<file path="src/rtl/rvx_timer_scheduler_pkg.sv">
// Shared definitions for the RVX timer scheduler: command opcodes, FSM
// states, time widths and the wrap-safe deadline comparison.
package rvx_timer_scheduler_pkg;

  localparam int TIME_W   = 64;
  localparam int PERIOD_W = 32;

  typedef enum logic [1:0] {
    OP_ARM    = 2'd0,
    OP_CANCEL = 2'd1,
    OP_ACK    = 2'd2,
    OP_NOP    = 2'd3
  } cmd_op_e;

  typedef enum logic {
    ST_INIT = 1'b0,
    ST_RUN  = 1'b1
  } fsm_state_e;

  // A deadline is reached when (now - deadline) is non-negative as a signed
  // 64-bit value; this stays correct across wrap of the timer count.
  function automatic logic deadline_reached(input logic [TIME_W-1:0] now,
                                            input logic [TIME_W-1:0] deadline);
    logic signed [TIME_W-1:0] diff;
    diff = signed'(now - deadline);
    return ~diff[TIME_W-1];
  endfunction

endpackage

</file>
<file path="src/rtl/rvx_timer_slot_bank.sv">
// Deadline slot storage: NUM_SLOTS x {enabled, deadline, period}.
// One command write port (ARM/CANCEL), one scanner read/update port and an
// INIT clear port. A command to the slot under scan suppresses the scanner
// update for that slot and reports it through o_scan_blocked.
module rvx_timer_slot_bank
  import rvx_timer_scheduler_pkg::*;
#(
  parameter int NUM_SLOTS = 4,
  parameter int SLOT_W    = 2
) (
  input  logic                clock,
  input  logic                reset_n,
  input  logic                i_clr_en,
  input  logic [SLOT_W-1:0]   i_clr_slot,
  input  logic                i_wr_en,
  input  logic                i_wr_arm,
  input  logic [SLOT_W-1:0]   i_wr_slot,
  input  logic [TIME_W-1:0]   i_wr_deadline,
  input  logic [PERIOD_W-1:0] i_wr_period,
  input  logic [SLOT_W-1:0]   i_scan_slot,
  input  logic                i_scan_expire,
  output logic                o_scan_enabled,
  output logic [TIME_W-1:0]   o_scan_deadline,
  output logic                o_scan_blocked
);

  logic                r_enabled  [NUM_SLOTS];
  logic [TIME_W-1:0]   r_deadline [NUM_SLOTS];
  logic [PERIOD_W-1:0] r_period   [NUM_SLOTS];

  logic w_blocked;

  assign w_blocked       = i_wr_en && (i_wr_slot == i_scan_slot);
  assign o_scan_blocked  = w_blocked;
  assign o_scan_enabled  = r_enabled[i_scan_slot];
  assign o_scan_deadline = r_deadline[i_scan_slot];

  // Slot state update: INIT clear, then scanner re-arm/disable, then command write (command wins).
  always_ff @(posedge clock or negedge reset_n) begin
    if (!reset_n) begin
      for (int i = 0; i < NUM_SLOTS; i++) begin
        r_enabled[i]  <= 1'b0;
        r_deadline[i] <= '0;
        r_period[i]   <= '0;
      end
    end else if (i_clr_en) begin
      r_enabled[i_clr_slot]  <= 1'b0;
      r_deadline[i_clr_slot] <= '0;
      r_period[i_clr_slot]   <= '0;
    end else begin
      if (i_scan_expire && !w_blocked) begin
        if (r_period[i_scan_slot] != '0)
          r_deadline[i_scan_slot] <= r_deadline[i_scan_slot] + TIME_W'(r_period[i_scan_slot]);
        else
          r_enabled[i_scan_slot] <= 1'b0;
      end
      if (i_wr_en) begin
        r_enabled[i_wr_slot] <= i_wr_arm;
        if (i_wr_arm) begin
          r_deadline[i_wr_slot] <= i_wr_deadline;
          r_period[i_wr_slot]   <= i_wr_period;
        end
      end
    end
  end

endmodule

</file>
<file path="src/rtl/rvx_timer_scheduler.sv">
// RVX timer scheduler: multiplexes NUM_SLOTS software deadlines onto mtime.
// A round-robin scanner tests one slot per cycle; expiries latch into
// pending (with sticky overrun), and irq replaces the mtimecmp interrupt.
module rvx_timer_scheduler
  import rvx_timer_scheduler_pkg::*;
#(
  parameter int NUM_SLOTS = 4,
  parameter int SLOT_W    = 2
) (
  input  logic                 clock,
  input  logic                 reset_n,
  input  logic [TIME_W-1:0]    mtime,
  input  logic                 cmd_valid,
  output logic                 cmd_ready,
  input  logic [1:0]           cmd_op,
  input  logic [SLOT_W-1:0]    cmd_slot,
  input  logic [TIME_W-1:0]    cmd_deadline,
  input  logic [PERIOD_W-1:0]  cmd_period,
  input  logic [NUM_SLOTS-1:0] cmd_mask,
  input  logic [NUM_SLOTS-1:0] irq_enable,
  output logic [NUM_SLOTS-1:0] pending,
  output logic [NUM_SLOTS-1:0] overrun,
  output logic                 irq
);

  fsm_state_e           r_state;
  logic [SLOT_W-1:0]    r_init_idx;
  logic [SLOT_W-1:0]    r_ptr;
  logic                 r_cmd_ready;
  logic [NUM_SLOTS-1:0] r_pending;
  logic [NUM_SLOTS-1:0] r_overrun;

  cmd_op_e              w_op;
  logic                 w_accept;
  logic                 w_wr_en;
  logic                 w_ack;
  logic                 w_run;
  logic                 w_scan_enabled;
  logic [TIME_W-1:0]    w_scan_deadline;
  logic                 w_scan_blocked;
  logic                 w_expire;
  logic [NUM_SLOTS-1:0] w_set;
  logic [NUM_SLOTS-1:0] w_clr;

  assign w_op     = cmd_op_e'(cmd_op);
  assign w_accept = cmd_valid && r_cmd_ready;
  assign w_wr_en  = w_accept && ((w_op == OP_ARM) || (w_op == OP_CANCEL));
  assign w_ack    = w_accept && (w_op == OP_ACK);
  assign w_run    = (r_state == ST_RUN);
  assign w_expire = w_run && w_scan_enabled && !w_scan_blocked
                    && deadline_reached(mtime, w_scan_deadline);
  assign w_clr    = w_ack ? cmd_mask : '0;

  rvx_timer_slot_bank #(
    .NUM_SLOTS (NUM_SLOTS),
    .SLOT_W    (SLOT_W)
  ) u_bank (
    .clock           (clock),
    .reset_n         (reset_n),
    .i_clr_en        (!w_run),
    .i_clr_slot      (r_init_idx),
    .i_wr_en         (w_wr_en),
    .i_wr_arm        (w_op == OP_ARM),
    .i_wr_slot       (cmd_slot),
    .i_wr_deadline   (cmd_deadline),
    .i_wr_period     (cmd_period),
    .i_scan_slot     (r_ptr),
    .i_scan_expire   (w_expire),
    .o_scan_enabled  (w_scan_enabled),
    .o_scan_deadline (w_scan_deadline),
    .o_scan_blocked  (w_scan_blocked)
  );

  // One-hot set vector for the slot currently under scan.
  always_comb begin
    w_set = '0;
    if (w_expire) w_set[r_ptr] = 1'b1;
  end

  // INIT/RUN FSM: INIT walks every slot once, RUN advances the scan pointer each cycle.
  always_ff @(posedge clock or negedge reset_n) begin
    if (!reset_n) begin
      r_state     <= ST_INIT;
      r_init_idx  <= '0;
      r_ptr       <= '0;
      r_cmd_ready <= 1'b0;
    end else if (r_state == ST_INIT) begin
      if (r_init_idx == SLOT_W'(NUM_SLOTS - 1)) begin
        r_state     <= ST_RUN;
        r_cmd_ready <= 1'b1;
      end else begin
        r_init_idx <= r_init_idx + 1'b1;
      end
    end else begin
      r_ptr <= r_ptr + 1'b1;
    end
  end

  // Pending/overrun: an expiry beats a same-cycle ACK, but that expiry does not count as an overrun.
  always_ff @(posedge clock or negedge reset_n) begin
    if (!reset_n) begin
      r_pending <= '0;
      r_overrun <= '0;
    end else begin
      r_pending <= w_set | (r_pending & ~w_clr);
      r_overrun <= (r_overrun & ~w_clr) | (w_set & r_pending & ~w_clr);
    end
  end

  assign cmd_ready = r_cmd_ready;
  assign pending   = r_pending;
  assign overrun   = r_overrun;
  assign irq       = |(r_pending & irq_enable);

endmodule
</file>
<file path="config.mk">
export PLATFORM = asap7
export DESIGN_NAME = rvx_timer_scheduler
export DESIGN_NICKNAME = d
export VERILOG_FILES = /design/src/rtl/rvx_timer_scheduler_pkg.sv /design/src/rtl/rvx_timer_slot_bank.sv /design/src/rtl/rvx_timer_scheduler.sv
export SDC_FILE = /design/constraint.sdc
export NUM_CORES = 1
export LEC_CHECK = 0
export BUFFER_PORTS_ARGS = -buffer_cell BUFx3_ASAP7_75t_R
export CAP_MARGIN = 15
export CELL_PAD_IN_SITES_DETAIL_PLACEMENT = 1
export CELL_PAD_IN_SITES_GLOBAL_PLACEMENT = 1
export CORE_MARGIN = 1
export CORE_UTILIZATION = 51
export CORNER = TC
export CTS_BUF_LIST = BUFx2_ASAP7_75t_R
export DETAILED_ROUTE_END_ITERATION = 8
export GPL_TIMING_DRIVEN = 1
export PLACE_DENSITY = 0.91
export SYNTH_ARGS = -nofsm -noshare
export SYNTH_HDL_FRONTEND = slang
export SYNTH_SLANG_ARGS = --single-unit
</file>
<file path="constraint.sdc">
# times in ps, capacitances in fF
create_clock -name clock -period 830 [get_ports clock]
set_input_delay 41.5 -clock clock [delete_from_list [all_inputs] [get_ports clock]]
set_output_delay 41.5 -clock clock [all_outputs]
set_load 3 [all_outputs]
</file>
<file path="asap7_excerpts/config.mk">
# Some lines of asap7/config.mk
# A value set with ?= is a default, which the design's own settings replace.
export DONT_USE_CELLS          = *x1p*_ASAP7* *xp*_ASAP7*
export DONT_USE_CELLS          += SDF* ICG*
export IO_PLACER_H             ?= M4
export IO_PLACER_V             ?= M5
export MIN_ROUTING_LAYER       ?= M2
export MIN_CLK_ROUTING_LAYER   ?= M4
export MAX_ROUTING_LAYER       ?= M7
</file>
<file path="asap7_excerpts/tech.lef">
# Some lines of asap7/lef/asap7_tech_1x_201209.lef
LAYER M2
  TYPE ROUTING ;
  DIRECTION HORIZONTAL ;
  WIDTH 0.018 ;
  PITCH 0.045 0.036 ;
END M2
LAYER M3
  TYPE ROUTING ;
  DIRECTION VERTICAL ;
  PITCH 0.036 ;
  WIDTH 0.018 ;
END M3
LAYER M4
  TYPE ROUTING ;
  DIRECTION HORIZONTAL ;
  PITCH 0.048 ;
  WIDTH 0.024 ;
END M4
LAYER M5
  TYPE ROUTING ;
  DIRECTION VERTICAL ;
  PITCH 0.048 ;
  WIDTH 0.024 ;
END M5
LAYER M6
  TYPE ROUTING ;
  DIRECTION HORIZONTAL ;
  PITCH 0.064 ;
  WIDTH 0.032 ;
END M6
LAYER M7
  TYPE ROUTING ;
  DIRECTION VERTICAL ;
  PITCH 0.064 ;
  WIDTH 0.032 ;
  TYPE ROUTING ;
  DIRECTION VERTICAL ;
END M7
# Some lines of asap7/lef/asap7sc7p5t_28_R_1x_220121a.lef
SITE asap7sc7p5t
  CLASS CORE ;
  SIZE 0.054 BY 0.270 ;
END asap7sc7p5t
</file>
<file path="asap7_excerpts/setRC.tcl">
# Some lines of asap7/setRC.tcl
# kohm/um and fF/um, for estimates until the routed wires are extracted.
set_layer_rc -layer M2 -resistance 4.62311E-02 -capacitance 1.84542E-01
set_layer_rc -layer M3 -resistance 3.63251E-02 -capacitance 1.53955E-01
set_layer_rc -layer M4 -resistance 2.03083E-02 -capacitance 1.89434E-01
set_layer_rc -layer M5 -resistance 1.93005E-02 -capacitance 1.71593E-01
set_layer_rc -layer M6 -resistance 1.18619E-02 -capacitance 1.76146E-01
set_layer_rc -layer M7 -resistance 1.25311E-02 -capacitance 1.47030E-01
set_wire_rc -signal -resistance 3.23151E-02 -capacitance 1.73323E-01
set_wire_rc -clock -resistance 5.13971E-02 -capacitance 1.44549E-01
</file>
<file path="asap7_excerpts/cells.lib">
/* An excerpt, not the whole library; the values are those that the flow read. It holds, for a
   selection of cell families, the type with the most total area after synthesis (run 1). Some cells
   of the worst setup path after synthesis (run 1) are included. Delay tables are given for some
   arcs of that path, cut to the rows and columns near its slews and loads. Where several tables fit
   an arc's edges, the slowest sets its delay; tables that set no delay on this path are left out.
   The other tables are samples, cut to their first index points. All files have the units and
   conditions of the first. Everything else is left out. */
/* asap7/lib/NLDM/asap7sc7p5t_AO_RVT_TT_nldm_211120.lib.gz */
library (asap7sc7p5t_AO_RVT_TT_nldm_211120) {
  delay_model : table_lookup;
  capacitive_load_unit (1,ff);
  leakage_power_unit : "1pW";
  time_unit : "1ps";
  voltage_unit : "1V";
  nom_temperature : 25;
  nom_voltage : 0.7;
  operating_conditions (PVT_0P7V_25C) {
    process : 1;
    temperature : 25;
    voltage : 0.7;
  }
  lu_table_template (delay_template_7x7_x1) {
    variable_1 : input_net_transition;
    variable_2 : total_output_net_capacitance;
  }
  power_lut_template (power_template_7x7_x1) {
    variable_1 : input_transition_time;
    variable_2 : total_output_net_capacitance;
  }
  cell (AO211x2_ASAP7_75t_R) {
    area : 0.23328;
    pin (Y) {
      direction : output;
      function : "(A1 * A2) + (B) + (C)";
      timing () {
        related_pin : "A1";
        timing_sense : positive_unate;
        timing_type : combinational;
        cell_fall (delay_template_7x7_x1) {
          index_1 ("10, 20, 40");
          index_2 ("1.44, 2.88");
          values ( \
            "24.9629, 28.4209", \
            "27.0099, 30.4631", \
            "30.3337, 33.91" \
          );
        }
      }
    }
    pin (A1) {
      direction : input;
      capacitance : 0.904652;
    }
    pin (A2) {
      direction : input;
      capacitance : 0.85239;
    }
    pin (B) {
      direction : input;
      capacitance : 0.820134;
    }
    pin (C) {
      direction : input;
      capacitance : 0.859869;
    }
  }
  cell (AO21x1_ASAP7_75t_R) {
    area : 0.08748;
    leakage_power () {
      value : 121.333;
    }
    pin (Y) {
      direction : output;
      function : "(A1 * A2) + (B)";
      internal_power () {
        related_pin : "B";
        when : "(!A1 * !A2)";
        rise_power (power_template_7x7_x1) {
          index_1 ("5, 10");
          index_2 ("0.72, 1.44");
          values ( \
            "0.101072, 0.105126", \
            "0.096912, 0.100737" \
          );
        }
      }
    }
    pin (A1) {
      direction : input;
      capacitance : 0.556025;
    }
    pin (A2) {
      direction : input;
      capacitance : 0.57002;
    }
    pin (B) {
      direction : input;
      capacitance : 0.570737;
    }
  }
}
/* asap7/lib/NLDM/asap7sc7p5t_INVBUF_RVT_TT_nldm_220122.lib.gz */
library (asap7sc7p5t_INVBUF_RVT_TT_nldm_211120) {
  lu_table_template (delay_template_7x7_x1) {
    variable_1 : input_net_transition;
    variable_2 : total_output_net_capacitance;
  }
  cell (BUFx2_ASAP7_75t_R) {
    area : 0.0729;
    leakage_power () {
      value : 136.426;
    }
    pin (Y) {
      direction : output;
      function : "A";
      timing () {
        related_pin : "A";
        timing_sense : positive_unate;
        timing_type : combinational;
        cell_fall (delay_template_7x7_x1) {
          index_1 ("5, 10, 20");
          index_2 ("2.88, 5.76");
          values ( \
            "21.5177, 26.7805", \
            "23.2247, 28.4881", \
            "26.8191, 32.0155" \
          );
        }
      }
    }
    pin (A) {
      direction : input;
      capacitance : 0.534279;
    }
  }
  cell (INVx1_ASAP7_75t_R) {
    area : 0.04374;
    leakage_power () {
      value : 51.1588;
    }
    pin (Y) {
      direction : output;
      function : "!A";
    }
    pin (A) {
      direction : input;
      capacitance : 0.619928;
    }
  }
}
/* asap7/lib/NLDM/asap7sc7p5t_OA_RVT_TT_nldm_211120.lib.gz */
library (asap7sc7p5t_OA_RVT_TT_nldm_211120) {
  lu_table_template (delay_template_7x7_x1) {
    variable_1 : input_net_transition;
    variable_2 : total_output_net_capacitance;
  }
  cell (OA21x2_ASAP7_75t_R) {
    area : 0.10206;
    leakage_power () {
      value : 177.822;
    }
    pin (Y) {
      direction : output;
      function : "(A1 * B) + (A2 * B)";
    }
    pin (A1) {
      direction : input;
      capacitance : 0.554684;
    }
    pin (A2) {
      direction : input;
      capacitance : 0.584891;
    }
    pin (B) {
      direction : input;
      capacitance : 0.572654;
    }
  }
  cell (OAI22x1_ASAP7_75t_R) {
    area : 0.1458;
    pin (Y) {
      direction : output;
      function : "(!A1 * !A2) + (!B1 * !B2)";
      timing () {
        related_pin : "A2";
        timing_sense : negative_unate;
        timing_type : combinational;
        when : "(!A1 * B1 * !B2)";
        cell_rise (delay_template_7x7_x1) {
          index_1 ("10, 20, 40");
          index_2 ("0.72, 1.44");
          values ( \
            "11.6709, 14.6971", \
            "14.684, 17.8365", \
            "18.8401, 23.1228" \
          );
        }
      }
    }
    pin (A1) {
      direction : input;
      capacitance : 1.07027;
    }
    pin (A2) {
      direction : input;
      capacitance : 1.2082;
    }
    pin (B1) {
      direction : input;
      capacitance : 0.978748;
    }
    pin (B2) {
      direction : input;
      capacitance : 1.12179;
    }
  }
}
/* asap7/lib/NLDM/asap7sc7p5t_SEQ_RVT_TT_nldm_220123.lib */
library (asap7sc7p5t_SEQ_RVT_TT_nldm_220123) {
  power_lut_template (passive_power_template_7x1) {
    variable_1 : input_transition_time;
  }
  cell (DFFASRHQNx1_ASAP7_75t_R) {
    area : 0.37908;
    leakage_power () {
      value : 288.555;
    }
    pin (QN) {
      direction : output;
      function : "IQN";
    }
    pin (CLK) {
      direction : input;
      capacitance : 0.462899;
      internal_power () {
        when : "(!D * !RESETN * !SETN * !QN)";
        rise_power (passive_power_template_7x1) {
          index_1 ("5, 10");
          values ( \
            "0.267014, 0.264108" \
          );
        }
      }
    }
    pin (D) {
      direction : input;
      capacitance : 0.561679;
    }
    pin (RESETN) {
      direction : input;
      capacitance : 0.73979;
    }
    pin (SETN) {
      direction : input;
      capacitance : 1.07945;
    }
    ff (IQN,IQNN) {
      clear : "!SETN";
      clocked_on : "CLK";
      next_state : "!D";
      preset : "!RESETN";
    }
  }
}
/* asap7/lib/NLDM/asap7sc7p5t_SIMPLE_RVT_TT_nldm_211120.lib.gz */
library (asap7sc7p5t_SIMPLE_RVT_TT_nldm_211120) {
  lu_table_template (delay_template_7x7_x1) {
    variable_1 : input_net_transition;
    variable_2 : total_output_net_capacitance;
  }
  cell (FAx1_ASAP7_75t_R) {
    area : 0.20412;
    pin (CON) {
      direction : output;
      function : "(!A * !B) + (!A * !CI) + (!B * !CI)";
      timing () {
        related_pin : "B";
        timing_sense : negative_unate;
        timing_type : combinational;
        when : "(!A * CI)";
        cell_rise (delay_template_7x7_x1) {
          index_1 ("10, 20, 40");
          index_2 ("1.44, 2.88");
          values ( \
            "27.8644, 39.2851", \
            "31.0582, 42.4856", \
            "37.3889, 48.8179" \
          );
        }
      }
    }
    pin (SN) {
      direction : output;
      function : "(A * B * !CI) + (A * !B * CI) + (!A * B * CI) + (!A * !B * !CI)";
    }
    pin (A) {
      direction : input;
      capacitance : 1.82696;
    }
    pin (B) {
      direction : input;
      capacitance : 1.99671;
    }
    pin (CI) {
      direction : input;
      capacitance : 1.49446;
    }
  }
  cell (OR4x1_ASAP7_75t_R) {
    area : 0.10206;
    pin (Y) {
      direction : output;
      function : "(A) + (B) + (C) + (D)";
      timing () {
        related_pin : "C";
        timing_sense : positive_unate;
        timing_type : combinational;
        cell_fall (delay_template_7x7_x1) {
          index_1 ("10, 20");
          index_2 ("0.72, 1.44, 2.88");
          values ( \
            "37.0221, 41.0928, 47.6996", \
            "39.0437, 43.1296, 49.7185" \
          );
        }
      }
    }
    pin (A) {
      direction : input;
      capacitance : 0.596175;
    }
    pin (B) {
      direction : input;
      capacitance : 0.551855;
    }
    pin (C) {
      direction : input;
      capacitance : 0.547777;
    }
    pin (D) {
      direction : input;
      capacitance : 0.567232;
    }
  }
}
</file>
Word-level counts from Yosys, hierarchy flattened
Index checks and enable logic that the tools add are counted.

Latch bits: 0. Memory bits (writable): 0. Memories: 0. Output and inout bits: 10. ROM bits: 0. Register bits after elaboration: 402. Word-level logic and storage cells: 127.

Equality and inequality tests: 6. Shift-type cells: 0. Magnitude comparators: 8. Divide/modulo/power cells: 0. Reductions and logical operators: 20. Multiply operators: 0. $add $sub $neg: 4. Bitwise operators: 22. Muxes and demuxes: 49.

Operators with widths (count): $mux W256 (6); $bwmux W256 (2); $demux W64 S2 (3); $mux W128 (3); $mux W64 (5); $and A256 B256 Y256 (1); $not A256 Y256 (1); $and A128 B128 Y128 (1); $bmux W64 S2 (1); $bwmux W128 (1); $demux W32 S2 (2); $mux W32 (4); $not A128 Y128 (1); $add A64 B32 Y64 (1); $bmux W32 S2 (1); $sub A64 B64 Y64 (1); $reduce_bool A32 Y1 (1); $and A4 B4 Y4 (7); $mux W4 (7); $logic_and A1 B1 Y1 (12); $not A4 Y4 (3); $ge A3 B3 Y1 const B (3); $lt A3 B1 Y1 const B (3); $not A2 Y3 (3); 18 further kinds (36).

Logic depth before layout (Yosys ltp)
Gate-level depths: netlist (run 1).

Depth after elaboration: 14. Mapped depth: 19.

Hierarchy
From an unflattened synthesis (run 1), not the netlist that was laid out.

Cells, all modules: 3555. Area, all modules: 459.226 um^2.

Modules (own cells, without submodules): rvx_timer_slot_bank (cells each 3263, instances 1, area an instance 427.107 um^2, seq. area each 147.083 um^2); rvx_timer_scheduler (cells each 292, instances 1, area an instance 32.120 um^2, seq. area each 5.307 um^2).

Least setup slack after synthesis (run 1)
No wires, ideal clock.

Path kind: reg2reg. Start: register r_ptr[0]. End: register u_bank.r_deadline[98] (netlist name). Arrival time: 575.9 ps. Stages on the path, launching flop included: 19. Required time: 802.1 ps. Library setup time: 27.9 ps. Setup slack: 226.3 ps. Path buffers: 4. Cells stage by stage: DFFASRHQNx1 -> BUFx4f -> BUFx3 -> BUFx2 -> OA211x2 -> AO21x1 -> BUFx2 -> FAx1 -> INVx1 -> AO221x1 -> AND5x1 -> OR4x1 -> AO211x2 -> AO21x1 -> AO21x1 -> AND3x1 -> XOR2x2 -> AOI21x1 -> OAI22x1.

Cells in the longest elaborated chain, start to end: 14.

Ends and longest elaborated chain: from (decl) (line rvx_timer_scheduler.sv:28) `logic [SLOT_W-1:0] r_ptr;`; from (signal assigned) (line rvx_timer_scheduler.sv:95) `r_ptr <= r_ptr + 1'b1;`; branches (longest 8 deep; another with $add A64 B32 Y64); $mux W256 * (line rvx_timer_slot_bank.sv:51) `if (i_scan_expire && !w_blocked) begin`; $mux W256 * (line rvx_timer_slot_bank.sv:46) `end else if (i_clr_en) begin`; $bwmux W256 (line rvx_timer_slot_bank.sv:60) `r_deadline[i_wr_slot] <= i_wr_deadline;`; $mux W256 (line rvx_timer_slot_bank.sv:59) `if (i_wr_arm) begin`; $mux W256 * (line rvx_timer_slot_bank.sv:57) `if (i_wr_en) begin`; $mux W256 * (line rvx_timer_slot_bank.sv:46); to (signal, indexed assignment) (line rvx_timer_slot_bank.sv:53) `r_deadline[i_scan_slot] <= r_deadline[i_scan_slot] + TIME_W'(r_period[i_scan_slot]);`; to (signal, indexed assignment) (line rvx_timer_slot_bank.sv:60); to (decl) (line rvx_timer_slot_bank.sv:28) `logic [TIME_W-1:0] r_deadline [NUM_SLOTS];`.

Mark *: on every way between the ends. The select of a mux whose other input is x is not followed. A chain may end at the register's enable or synchronous reset.

Final worst setup path (run 1)
Start: register r_ptr[0]. End: register u_bank.r_deadline[104] (netlist name).

The elaborated chain is that of the path after synthesis.

Use of the excerpt's cells after synthesis (run 1)
Instances and area: DFFASRHQNx1 (count 402, area 152.390 um^2); AO21x1 (count 517, area 45.227 um^2); OA21x2 (count 265, area 27.046 um^2); INVx1 (count 445, area 19.464 um^2); BUFx2 (count 219, area 15.965 um^2); AO211x2 (count 48, area 11.197 um^2); OAI22x1 (count 67, area 9.769 um^2); OR4x1 (count 21, area 2.143 um^2); FAx1 (count 1, area 0.204 um^2); other types (44) (count 1536, area 179.698 um^2); all cells (count 3521, area 463.105 um^2).

Worst setup path after synthesis (run 1), arc by arc
No wires, ideal clock.

Path kind: reg2reg. Launch clock arrival: 0.0 ps.

Arc by arc: DFFASRHQNx1 (timing arc CLK->QN, edges rise->fall, slew at the input 0.0 ps, fanout 4, load 5.08 fF, cell delay 75.8 ps); BUFx4f (timing arc A->Y, edges fall->fall, slew at the input 52.1 ps, fanout 10, load 8.41 fF, cell delay 37.4 ps); BUFx3 (timing arc A->Y, edges fall->fall, slew at the input 19.9 ps, fanout 10, load 6.48 fF, cell delay 28.8 ps); BUFx2 (timing arc A->Y, edges fall->fall, slew at the input 19.1 ps, fanout 10, load 5.01 fF, cell delay 30.3 ps); OA211x2 (timing arc A2->Y, edges fall->fall, slew at the input 21.3 ps, fanout 1, load 0.57 fF, cell delay 33.8 ps); AO21x1 (timing arc B->Y, edges fall->fall, slew at the input 12.6 ps, fanout 1, load 0.53 fF, cell delay 21.9 ps); BUFx2 (timing arc A->Y, edges fall->fall, slew at the input 9.1 ps, fanout 3, load 3.74 fF, cell delay 24.5 ps); FAx1 (timing arc B->CON, edges fall->rise, slew at the input 17.1 ps, fanout 2, load 1.59 fF, cell delay 31.3 ps); INVx1 (timing arc A->Y, edges rise->fall, slew at the input 49.0 ps, fanout 1, load 0.48 fF, cell delay 12.5 ps); AO221x1 (timing arc B2->Y, edges fall->fall, slew at the input 14.0 ps, fanout 2, load 0.98 fF, cell delay 31.2 ps); AND5x1 (timing arc B->Y, edges fall->fall, slew at the input 14.0 ps, fanout 2, load 1.10 fF, cell delay 24.3 ps); OR4x1 (timing arc C->Y, edges fall->fall, slew at the input 11.8 ps, fanout 2, load 1.45 fF, cell delay 41.5 ps); AO211x2 (timing arc A1->Y, edges fall->fall, slew at the input 19.3 ps, fanout 1, load 0.55 fF, cell delay 24.7 ps); AO21x1 (timing arc A1->Y, edges fall->fall, slew at the input 7.9 ps, fanout 3, load 2.12 fF, cell delay 26.1 ps); AO21x1 (timing arc A2->Y, edges fall->fall, slew at the input 18.8 ps, fanout 4, load 3.29 fF, cell delay 32.6 ps); AND3x1 (timing arc C->Y, edges fall->fall, slew at the input 26.3 ps, fanout 2, load 1.97 fF, cell delay 26.8 ps); XOR2x2 (timing arc B->Y, edges fall->rise, slew at the input 16.5 ps, fanout 4, load 4.26 fF, cell delay 43.4 ps); AOI21x1 (timing arc A1->Y, edges rise->fall, slew at the input 24.7 ps, fanout 1, load 1.21 fF, cell delay 15.0 ps); OAI22x1 (timing arc A2->Y, edges fall->rise, slew at the input 19.5 ps, fanout 1, load 0.56 fF, cell delay 13.8 ps).

Arrival time: 575.9 ps. Required time: 802.1 ps. Setup slack: 226.3 ps.

==> results of run 1 <==
[state kept, by name, indices dropped and copies added, names as in the netlist]
name               flops
cmd_ready              1
overrun                4
pending                4
r_init_idx             2
r_ptr                  2
r_state                1
u_bank.r_deadline    256
u_bank.r_enabled       4
u_bank.r_period      128
[what timing repair did]
item / 4_1_cts / 5_1_grt
setup endpoints to repair: 0 / 202
hold buffers: 427 / 53
endpoints found under the hold margin: 498 / 179
setup buffers: 0 / 2
[cell type report]
| type | count | area [µm²] | area share |
|---|---|---|---|
| Clock buffer | 112 | 8.16 | 0.0153 |
| Tap cell | 278 | 8.11 | 0.0152 |
| Clock inverter | 20 | 1.31 | 0.00247 |
| Inverter | 447 | 19.7 | 0.0370 |
| Multi-Input combinational cell | 2379 | 267 | 0.502 |
| Tie cell | 402 | 17.6 | 0.0330 |
| Timing Repair Buffer | 714 | 57.8 | 0.109 |
| Sequential cell | 402 | 152 | 0.286 |
[per-stage QoR]
| stage | cell area [µm²] | setup slack (ps) | instances | utilization | hold WS (ps) |
|---|---|---|---|---|---|
| final | 532 | -43.9 | 4754 | 0.590 | 5.24 |
| after global routing | 532 | -4.39 | 4754 | 0.590 | 0.726 |
| after CTS | 528 | 18.9 | 4699 | 0.585 | 0.0391 |
| after detailed placement | 487 | 31.9 | 4140 | 0.540 | 54.2 |
| after global placement | 487 | 44.8 | 4139 | 0.540 | 54.1 |
| after floorplan | 481 | 226 | 3922 | - | 20.3 |
[worst paths after layout]
kind,end,depth (start not counted),slack [ps],startpoint
max reg2reg,u_bank.r_deadline[104],16,-44,r_ptr[0]
min in group clock,u_bank.r_deadline[46],6,11,cmd_deadline[46]
min,u_bank.r_deadline[68],6,5,reset_n
min reg2reg,u_bank.r_deadline[170],1,56,u_bank.r_deadline[170]
max in group asynchronous,u_bank.r_period[112],6,715,reset_n
max,u_bank.r_deadline[104],16,-44,r_ptr[0]
[cell families after synthesis]
group | count (synthesis)
flip-flops | 402
buffers and inverters | 739
XOR/XNOR | 123
AO/OA/AOI/OAI | 1615
adder cells (fa/ha/maj) | 42
other | 1
AND/OR/NAND/NOR | 599
[power by group through the flow]
| stage | sequential (mW) | combinational, mW | clock (mW) |
|---|---|---|---|
| 3_5_place_dp | 1.03 | 1.43 | 0 |
| 2_1_floorplan | 1.00 | 1.22 | 0 |
| 6_report | 1.02 | 1.53 | 0.384 |
| 3_3_place_gp | 1.03 | 1.41 | 0 |
| 5_1_grt | 1.03 | 1.58 | 0.401 |
| 4_1_cts | 1.01 | 1.48 | 0.372 |
[metal layers]
metal / track usage / vias to the layer above
M1: - / 14171
M2: 0.397 / 23017
M3: 0.360 / 4720
M4: 0.0547 / 479
M5: 0.0395 / 10
M6: 0 / 0
M7: 0 / -
[tightest hold or removal path, cell delays in order]
cell and delay, ps:
BUFx2 13, BUFx2 15, BUFx2 15, BUFx2 17
BUFx12 23, BUFx10 45
[placed cells by master (no fill, tap or decap), types with 23 or more instances in the layout]
cell type	netlist	routed
NAND2x1	176	176
AND4x1	26	26
OA211x2	177	177
AND3x1	47	47
AND2x2	130	130
OA21x2	265	265
DFFASRHQNx1	402	402
AOI21x1	94	94
OAI22x1	67	67
AOI211x1	30	30
XOR2x2	43	43
BUFx3	44	208
AO221x1	26	26
XNOR2x2	78	78
TIEHIx1	1	402
INVx1	445	444
OAI21x1	23	23
OR2x2	53	53
MAJx2	41	41
AO22x1	96	96
AO222x2	44	44
OR3x1	29	29
AO211x2	48	48
BUFx2	219	591
AO32x1	164	164
AO21x1	517	516
NOR2x1	76	76
==> results.toml, run 1 <==
[global_routing]
grt_pass1_vias = 38431
track_usage = 0.174
grt_first_pass_wirelength_mm = 22.5
overflow = 0
grt_max_degree = 152

[synth]
synth_comb_area_leader = "compound AO/OA/AOI/OAI gates"
yosys-top-cells-area = "DFFASRHQNx1, AO21x1, OA21x2, OA211x2, INVx1"
async_flop_share = 1.00
synth-simple-area-share = 0.119
synth_fa_ha_area_frac = 0.0121
yosys.area.top_type_share = 0.329
syn_avg_cell_area_um2 = 0.132
synth-compound-area-share = 0.402
syn_area_um2 = 463
synth-seq-area-share = 0.329
synthDistinctLibCells = 53
synth-seq-cells = 402
synthFlopType = "DFFASRHQNx1"
postSynthCellCount = 3521
ys.warnings.count = 1
synth.most_common_cell = "AO21x1"
synth-xor-area-share = 0.0427
yosysTopAreaCell = "DFFASRHQNx1"
synthTopCellsByCount = "AO21x1, INVx1, DFFASRHQNx1"

[worst_setup_path]
critPathArrivalTime_ps = 988
cp_common_cell = "OA211x2"
cp_max_fo = 151
cp_top_family = "compound AO/OA/AOI/OAI gates"
end_kind = "flop"
worstSetupStartpointType = "flop"
crit_type = "flop to flop"
crit_path_max_incr_delay_ps = 84
crit_chain = "BUFx24 -> AND2x2 -> AO211x2 -> NAND2x1 -> XNOR2x2 -> OR5x1 -> OR4x1 -> OA211x2 -> OA21x2 -> OA211x2 -> AO21x2 -> AND3x1 -> BUFx3 -> AO32x1 -> BUFx2 -> AO21x1"
path_buf_inv = 3
cp_slowest_cell = "AND2x2"
worstPathRequired_ps = 944

[outcome]
violations = "max-slew violations, negative setup slack"
status = "finished with violations"

[floorplanning]
ios = 185
die_area_um2 = 1030
std_cell_rows = 111
fp.dieW_um = 32.1
core_region_area_um2 = 901
die_h_um = 32.1
start_util = 0.514

[cts]
clock-sinks = 402
path_clk_slew_ps = 31
cts_root_buf = "BUFx2"
clock_path_buffers = 3
cts_buffers = 76
cts_tree = "built"
clock_latency_ps = 131
ctsHtreeMaxLevel = 3

[timing]
worstMarginPinSlew_ps = 437
max_freq_mhz = 1140
setup_slack_ps = -43.9
finalSetupViolations = 162
max-slew-margin-rel = -0.366
fin_crit_ps = 874
skew_ps = 17.6
min_period_over_period = 1.05
slew_violations = 118
hold_viol = 0
finalSetupTns_ps = -1997

[final_layout]
drive_gt1_frac = 0.399
syn2layout_area_growth_pct = 14.9
fill_cells = 6722
antennaDiodeCount = 0
nets = 4598

[route]
m3_length_mm = 7.75
drt_pass1_iterations = 5
ant_nets = 0
routedWlPerCell_um = 3.29
avgViaCountPerCell = 8.92
via_count = 42397
drtIter0Drc = 1386
wl_mm = 15.7
maxUsedRoutingLayer = "M6"
wl_m4_mm = 2.83
wl_m2_mm = 4.54
drc = 0

[pwr]
power_frac_comb = 0.521
power.internal_mw = 1.74
clkPwrFrac = 0.131
finalPower_mw = 2.94
power_density_nw_per_um2 = 5520
switching_power_mw = 1.20
sequentialPowerShare = 0.348
peakVddDrop_uv = 1690
sw_frac_of_total = 0.409
p_leak_nw = 427

[place]
place.gp.congestion = 0.619
port-buffer-count = 184
hpwl_mm = 9.13

[run]
drv_cap = 0

[hold_path]
min_path_type = "primary input to async pin"
Note: power is estimated with default switching activity, not from simulation.
==> run 2: changes to the inputs <==
PLACE_DENSITY = default   (was 0.91)
PLACE_DENSITY_LB_ADDON = 0.1   (was default)
==> run 2 against run 1 <==
Largest cell class unchanged. Clock power hardly changed. Combinational power hardly changed. Sequential cell count stayed put. Sequential share of layout area is 0.22 points lower. Hold slack better by 8.2 ps. Critical endpoint is now u_bank.r_deadline[252]. Core utilization is 0.46 points higher. The run ends with max-slew violations unresolved. Global-route usage is 0.53 points higher. Count of clock-buffer cells in the layout is 3 higher. First-iteration DRC count is 8.4% lower. Fmax is 6.2% higher. Critical path type unchanged.
==> results.toml, run 2 (synthesis gave the netlist of run 1 again) <==
[outcome]
status = "finished with violations"
violations = "max-slew violations"

[route]
routedWlPerCell_um = 3.33
drc = 0
avgViaCountPerCell = 8.94
via_count = 42928
wl_m4_mm = 2.50
drtIter0Drc = 1270
m3_length_mm = 7.79
drt_pass1_iterations = 5
wl_mm = 16.0
wl_m2_mm = 5.19
ant_nets = 0

[final_layout]
regArea_um2 = 152
regMostFlops = "u_bank.r_deadline"
layout_commonest_cell = "BUFx2"
drive_gt1_frac = 0.405
antennaDiodeCount = 0
syn2layout_area_growth_pct = 15.8
multi_input_area_um2 = 267
fill_cells = 6887
reg_top3 = "u_bank.r_deadline: 256 flops, u_bank.r_period: 128 flops"
nets = 4646
layout_common_cells = "BUFx2, AO21x1, INVx1"
largest_register_ff_count = 256

[global_routing]
grt_pass1_vias = 38733
overflow = 0
grt_first_pass_wirelength_mm = 23.1
track_usage = 0.180
grt_max_degree = 198

[place]
place.gp.congestion = 0.673
hpwl_mm = 9.81
port-buffer-count = 184

[cts]
clock-sinks = 402
ctsHtreeMaxLevel = 3
cts_buffers = 79
cts_root_buf = "BUFx2"
clock_latency_ps = 132
clock_path_buffers = 3
path_clk_slew_ps = 27
cts_tree = "built"

[timing]
max_freq_mhz = 1220
slew_violations = 25
rsz0062_at_grt = "false"
max-slew-margin-rel = -0.0864
worstMarginPinSlew_ps = 348
hold_viol = 0
fin_crit_ps = 823
finalSetupViolations = 0
skew_ps = 18.2
fin_hold_ws_ps = 13.4
finalSetupTns_ps = 0
min_period_over_period = 0.991

[floorplanning]
start_util = 0.514
std_cell_rows = 111
fp.dieW_um = 32.1
die_h_um = 32.1
ios = 185
die_area_um2 = 1030
core_region_area_um2 = 901

[run]
drv_cap = 0

[pwr]
power_density_nw_per_um2 = 5500
peakVddDrop_uv = 1480
p_leak_nw = 434
finalPower_mw = 2.95

[hold_path]
min_path_type = "primary input to flop"

[worst_setup_path]
critPathArrivalTime_ps = 921
cp_max_fo = 92
end_kind = "flop"
worstSetupStartpointType = "flop"
worstPathRequired_ps = 929
crit_type = "flop to flop"
[run 2: worst max-delay path, cell delays in order, from the launching register on]
cell,delay (ps)
DFFASRHQNx1,69
BUFx10,41
OA211x2,112
NOR2x1,30
XNOR2x2,41
OR5x1,50
OR4x1,38
OR2x2,25
OA21x2,29
OA211x2,33
AO21x2,48
AND3x1,31
BUFx8,41
OA21x2,48
OAI22x1,13
[run 2: final cells by class]
class | instances | area share
clock buffers | 115 | 0.0156
clock inverters | 19 | 0.00242
inverters | 447 | 0.0367
multi-input cells | 2379 | 0.498
flip-flops and latches | 402 | 0.284
well taps | 278 | 0.0151
tie cells | 402 | 0.0328
repair buffers | 759 | 0.115
[run 2: timing repair]
| item | CTS | global route |
|---|---|---|
| hold endpoints to repair | 552 | 52 |
| hold buffers | 484 | 25 |
| setup buffers | 0 | 1 |
| setup endpoints to repair | 0 | 228 |
[run 2: through the flow]
step,worst slack [ps],util,instances,instance area (µm²)
floorplan,226,-,3922,481
global placement,88.5,0.542,4155,488
detailed placement,76.7,0.542,4156,488
CTS,62.7,0.592,4774,534
global route,5.76,0.595,4801,536
finish,7.45,0.595,4801,536
[run 2: layer usage]
metal	up-vias	GRT usage	part of all wire
M4	472	0.0506	0.16
M3	4336	0.368	0.49
M1	14266	-	-
M5	4	0.0379	0.031
M6	0	0	0.000063
M7	-	0	0
M2	23850	0.421	0.32
[run 2: worst paths after layout]
| path | start | end | slack [ps] | depth (start not counted) |
|---|---|---|---|---|
| min in group asynchronous | reset_n | u_bank.r_deadline[12] | 17 | 7 |
| max | r_ptr[1] | u_bank.r_deadline[252] | 7 | 14 |
| min reg2reg | u_bank.r_deadline[172] | u_bank.r_deadline[172] | 56 | 1 |
| min | cmd_deadline[3] | u_bank.r_deadline[67] | 13 | 6 |
| max reg2reg | r_ptr[1] | u_bank.r_deadline[252] | 7 | 14 |
| max in group asynchronous | reset_n | u_bank.r_period[83] | 645 | 9 |
[run 2: power by group]
group / internal, mW / leakage (nW) / switching (mW)
Clock: 0.143 / 9.15 / 0.242
Sequential: 0.858 / 69.8 / 0.158
Combinational: 0.741 / 355 / 0.806
==> run 3: changes to the inputs <==
CORE_UTILIZATION = 50   (was 51)
CTS_BUF_LIST = BUFx2_ASAP7_75t_R BUFx4_ASAP7_75t_R BUFx8_ASAP7_75t_R   (was BUFx2_ASAP7_75t_R)
==> run 3 against run 2 <==
The run ends with max-slew violations, negative setup slack unresolved. Final cell count is 8.2% lower. Core utilization is 3.5 points lower. Count of clock-buffer cells in the layout is 39 lower. Combinational power is 4% lower. Die area is 1.9% higher. Final area is 3.9% lower. Non-clock buffer count is 355 lower. Critical path depth is 2 higher. Clock power is 34% higher. Wire length is 4.0% lower. Register-to-register slack worse by 24 ps. Sequential share of layout area is 1.2 points higher. Critical endpoint is now u_bank.r_deadline[15].
==> results.toml, run 3 (synthesis gave the netlist of run 1 again) <==
[worst_setup_path]
worstSetupStartpointType = "flop"
cp_max_fo = 91
crit_chain = "BUFx24 -> BUFx24 -> NAND2x2 -> OA21x2 -> XNOR2x2 -> AO221x1 -> OR3x1 -> OA211x2 -> OA211x2 -> OA21x2 -> OAI21x1 -> AO21x1 -> AND3x2 -> BUFx6f -> AO21x1 -> AO22x1"
end_kind = "flop"
crit_type = "flop to flop"
critPathArrivalTime_ps = 919
crit_path_max_incr_delay_ps = 75
cp_slowest_cell = "DFFASRHQNx1"
worstPathRequired_ps = 902

[cts]
cts_buffers = 53
path_clk_slew_ps = 15
clock_latency_ps = 96
ctsHtreeMaxLevel = 2
clock-sinks = 402
cts_tree = "built"
cts_root_buf = "BUFx8"
clock_path_buffers = 3

[floorplanning]
start_util = 0.504
die_area_um2 = 1050
die_h_um = 32.4
core_region_area_um2 = 919
std_cell_rows = 112
fp.dieW_um = 32.4
ios = 185

[hold_path]
min_path_type = "primary input to flop"

[timing]
skew_ps = 8.20
finalSetupViolations = 119
hold_viol = 0
slew_violations = 24
min_period_over_period = 1.02
fin_hold_ws_ps = 6.39
fin_crit_ps = 847
setup_slack_ps = -16.7
max-slew-margin-rel = -0.0343
finalSetupTns_ps = -615
max_freq_mhz = 1180
rsz0062_at_grt = "true"
worstMarginPinSlew_ps = 331

[pwr]
power_density_nw_per_um2 = 5890
sequentialPowerShare = 0.336
peakVddDrop_uv = 1580
power_frac_comb = 0.492
clkPwrFrac = 0.171
switching_power_mw = 1.17
sw_frac_of_total = 0.385
finalPower_mw = 3.04
power.internal_mw = 1.87
p_leak_nw = 418

[final_layout]
syn2layout_area_growth_pct = 11.2
largest_register_ff_count = 256
reg_top3 = "u_bank.r_deadline: 256 flops, u_bank.r_period: 128 flops"
antennaDiodeCount = 0
nets = 4265
layout_commonest_cell = "AO21x1"
layout_common_cells = "AO21x1, INVx1, DFFASRHQNx1, TIEHIx1, OA21x2"
regMostFlops = "u_bank.r_deadline"
drive_gt1_frac = 0.348
fin_util = 0.560

[route]
wl_mm = 15.3
drc = 0
via_count = 40380
wl_m2_mm = 5.26
drt_pass1_iterations = 5
m3_length_mm = 7.40
avgViaCountPerCell = 9.16
routedWlPerCell_um = 3.48
wl_m4_mm = 2.29
drtIter0Drc = 1307
ant_nets = 0
maxUsedRoutingLayer = "M5"

[global_routing]
grt_first_pass_wirelength_mm = 22.0
grt_pass1_vias = 36349
track_usage = 0.170
grt_max_degree = 178
overflow = 0

[run]
drv_cap = 0

[outcome]
violations = "max-slew violations, negative setup slack"
status = "finished with violations"

[place]
port-buffer-count = 184
place.gp.congestion = 0.628
hpwl_mm = 9.86
==> run 3: final cells by class <==
class                           count  area, µm²
Fill cell                        6647        404
Inverter                          447       19.7
Timing Repair Buffer              404       36.6
Sequential cell                   402        152
Tie cell                          402       17.6
Multi-Input combinational cell   2379        267
Tap cell                          281       8.19
Clock buffer                       76       12.4
Clock inverter                     15       1.06
==> run 3: final timing paths <==
| path | start | to | slack (ps) | depth (start not counted) |
|---|---|---|---|---|
| setup / recovery | r_ptr[0] | u_bank.r_deadline[15] | -17 | 16 |
| hold / removal | cmd_period[14] | u_bank.r_period[78] | 6 | 4 |
| setup reg to reg | r_ptr[0] | u_bank.r_deadline[15] | -17 | 16 |
| hold reg to reg | u_bank.r_deadline[56] | u_bank.r_deadline[56] | 56 | 1 |
| max in group asynchronous | reset_n | u_bank.r_deadline[46] | 653 | 5 |
| min in group asynchronous | reset_n | u_bank.r_deadline[232] | 14 | 4 |
==> run 3: what timing repair did <==
item                                    CTS  global route
endpoints found under the setup margin    0           265
endpoints found under the hold margin   464             6
hold buffers                            149             5
setup buffers                             0             4
==> run 3: layer usage <==
layer / vias up / track usage
M1: 13488 / -
M4: 358 / 0.0481
M5: 0 / 0.0294
M7: - / 0
M3: 3714 / 0.345
M2: 22820 / 0.409
M6: 0 / 0
==> run 3: critical path: cells and delay by family, from the launching register on <==
family	cells	cell delay, ps
compound gates	9	300
flops	1	75
buf+inv	3	131
simple gates	3	152
xor+xnor	1	36
==> run 3: stage by stage <==
step                worst slack (ps)  area (µm²)  std cells
floorplan                        226         481       3922
global placement                42.1         489       4155
detailed placement              23.4         489       4156
CTS                             20.1         514       4396
global route                   -12.6         515       4406
finish                         -16.7         515       4406
==> run 3: power groups by stage <==
stage | Combinational, mW | Clock, mW | Sequential, mW
after CTS | 1.47 | 0.518 | 1.02
after detailed placement | 1.45 | 0 | 1.03
final | 1.49 | 0.519 | 1.02
after global placement | 1.42 | 0 | 1.02
after global routing | 1.54 | 0.538 | 1.03
after floorplan | 1.22 | 0 | 1.00
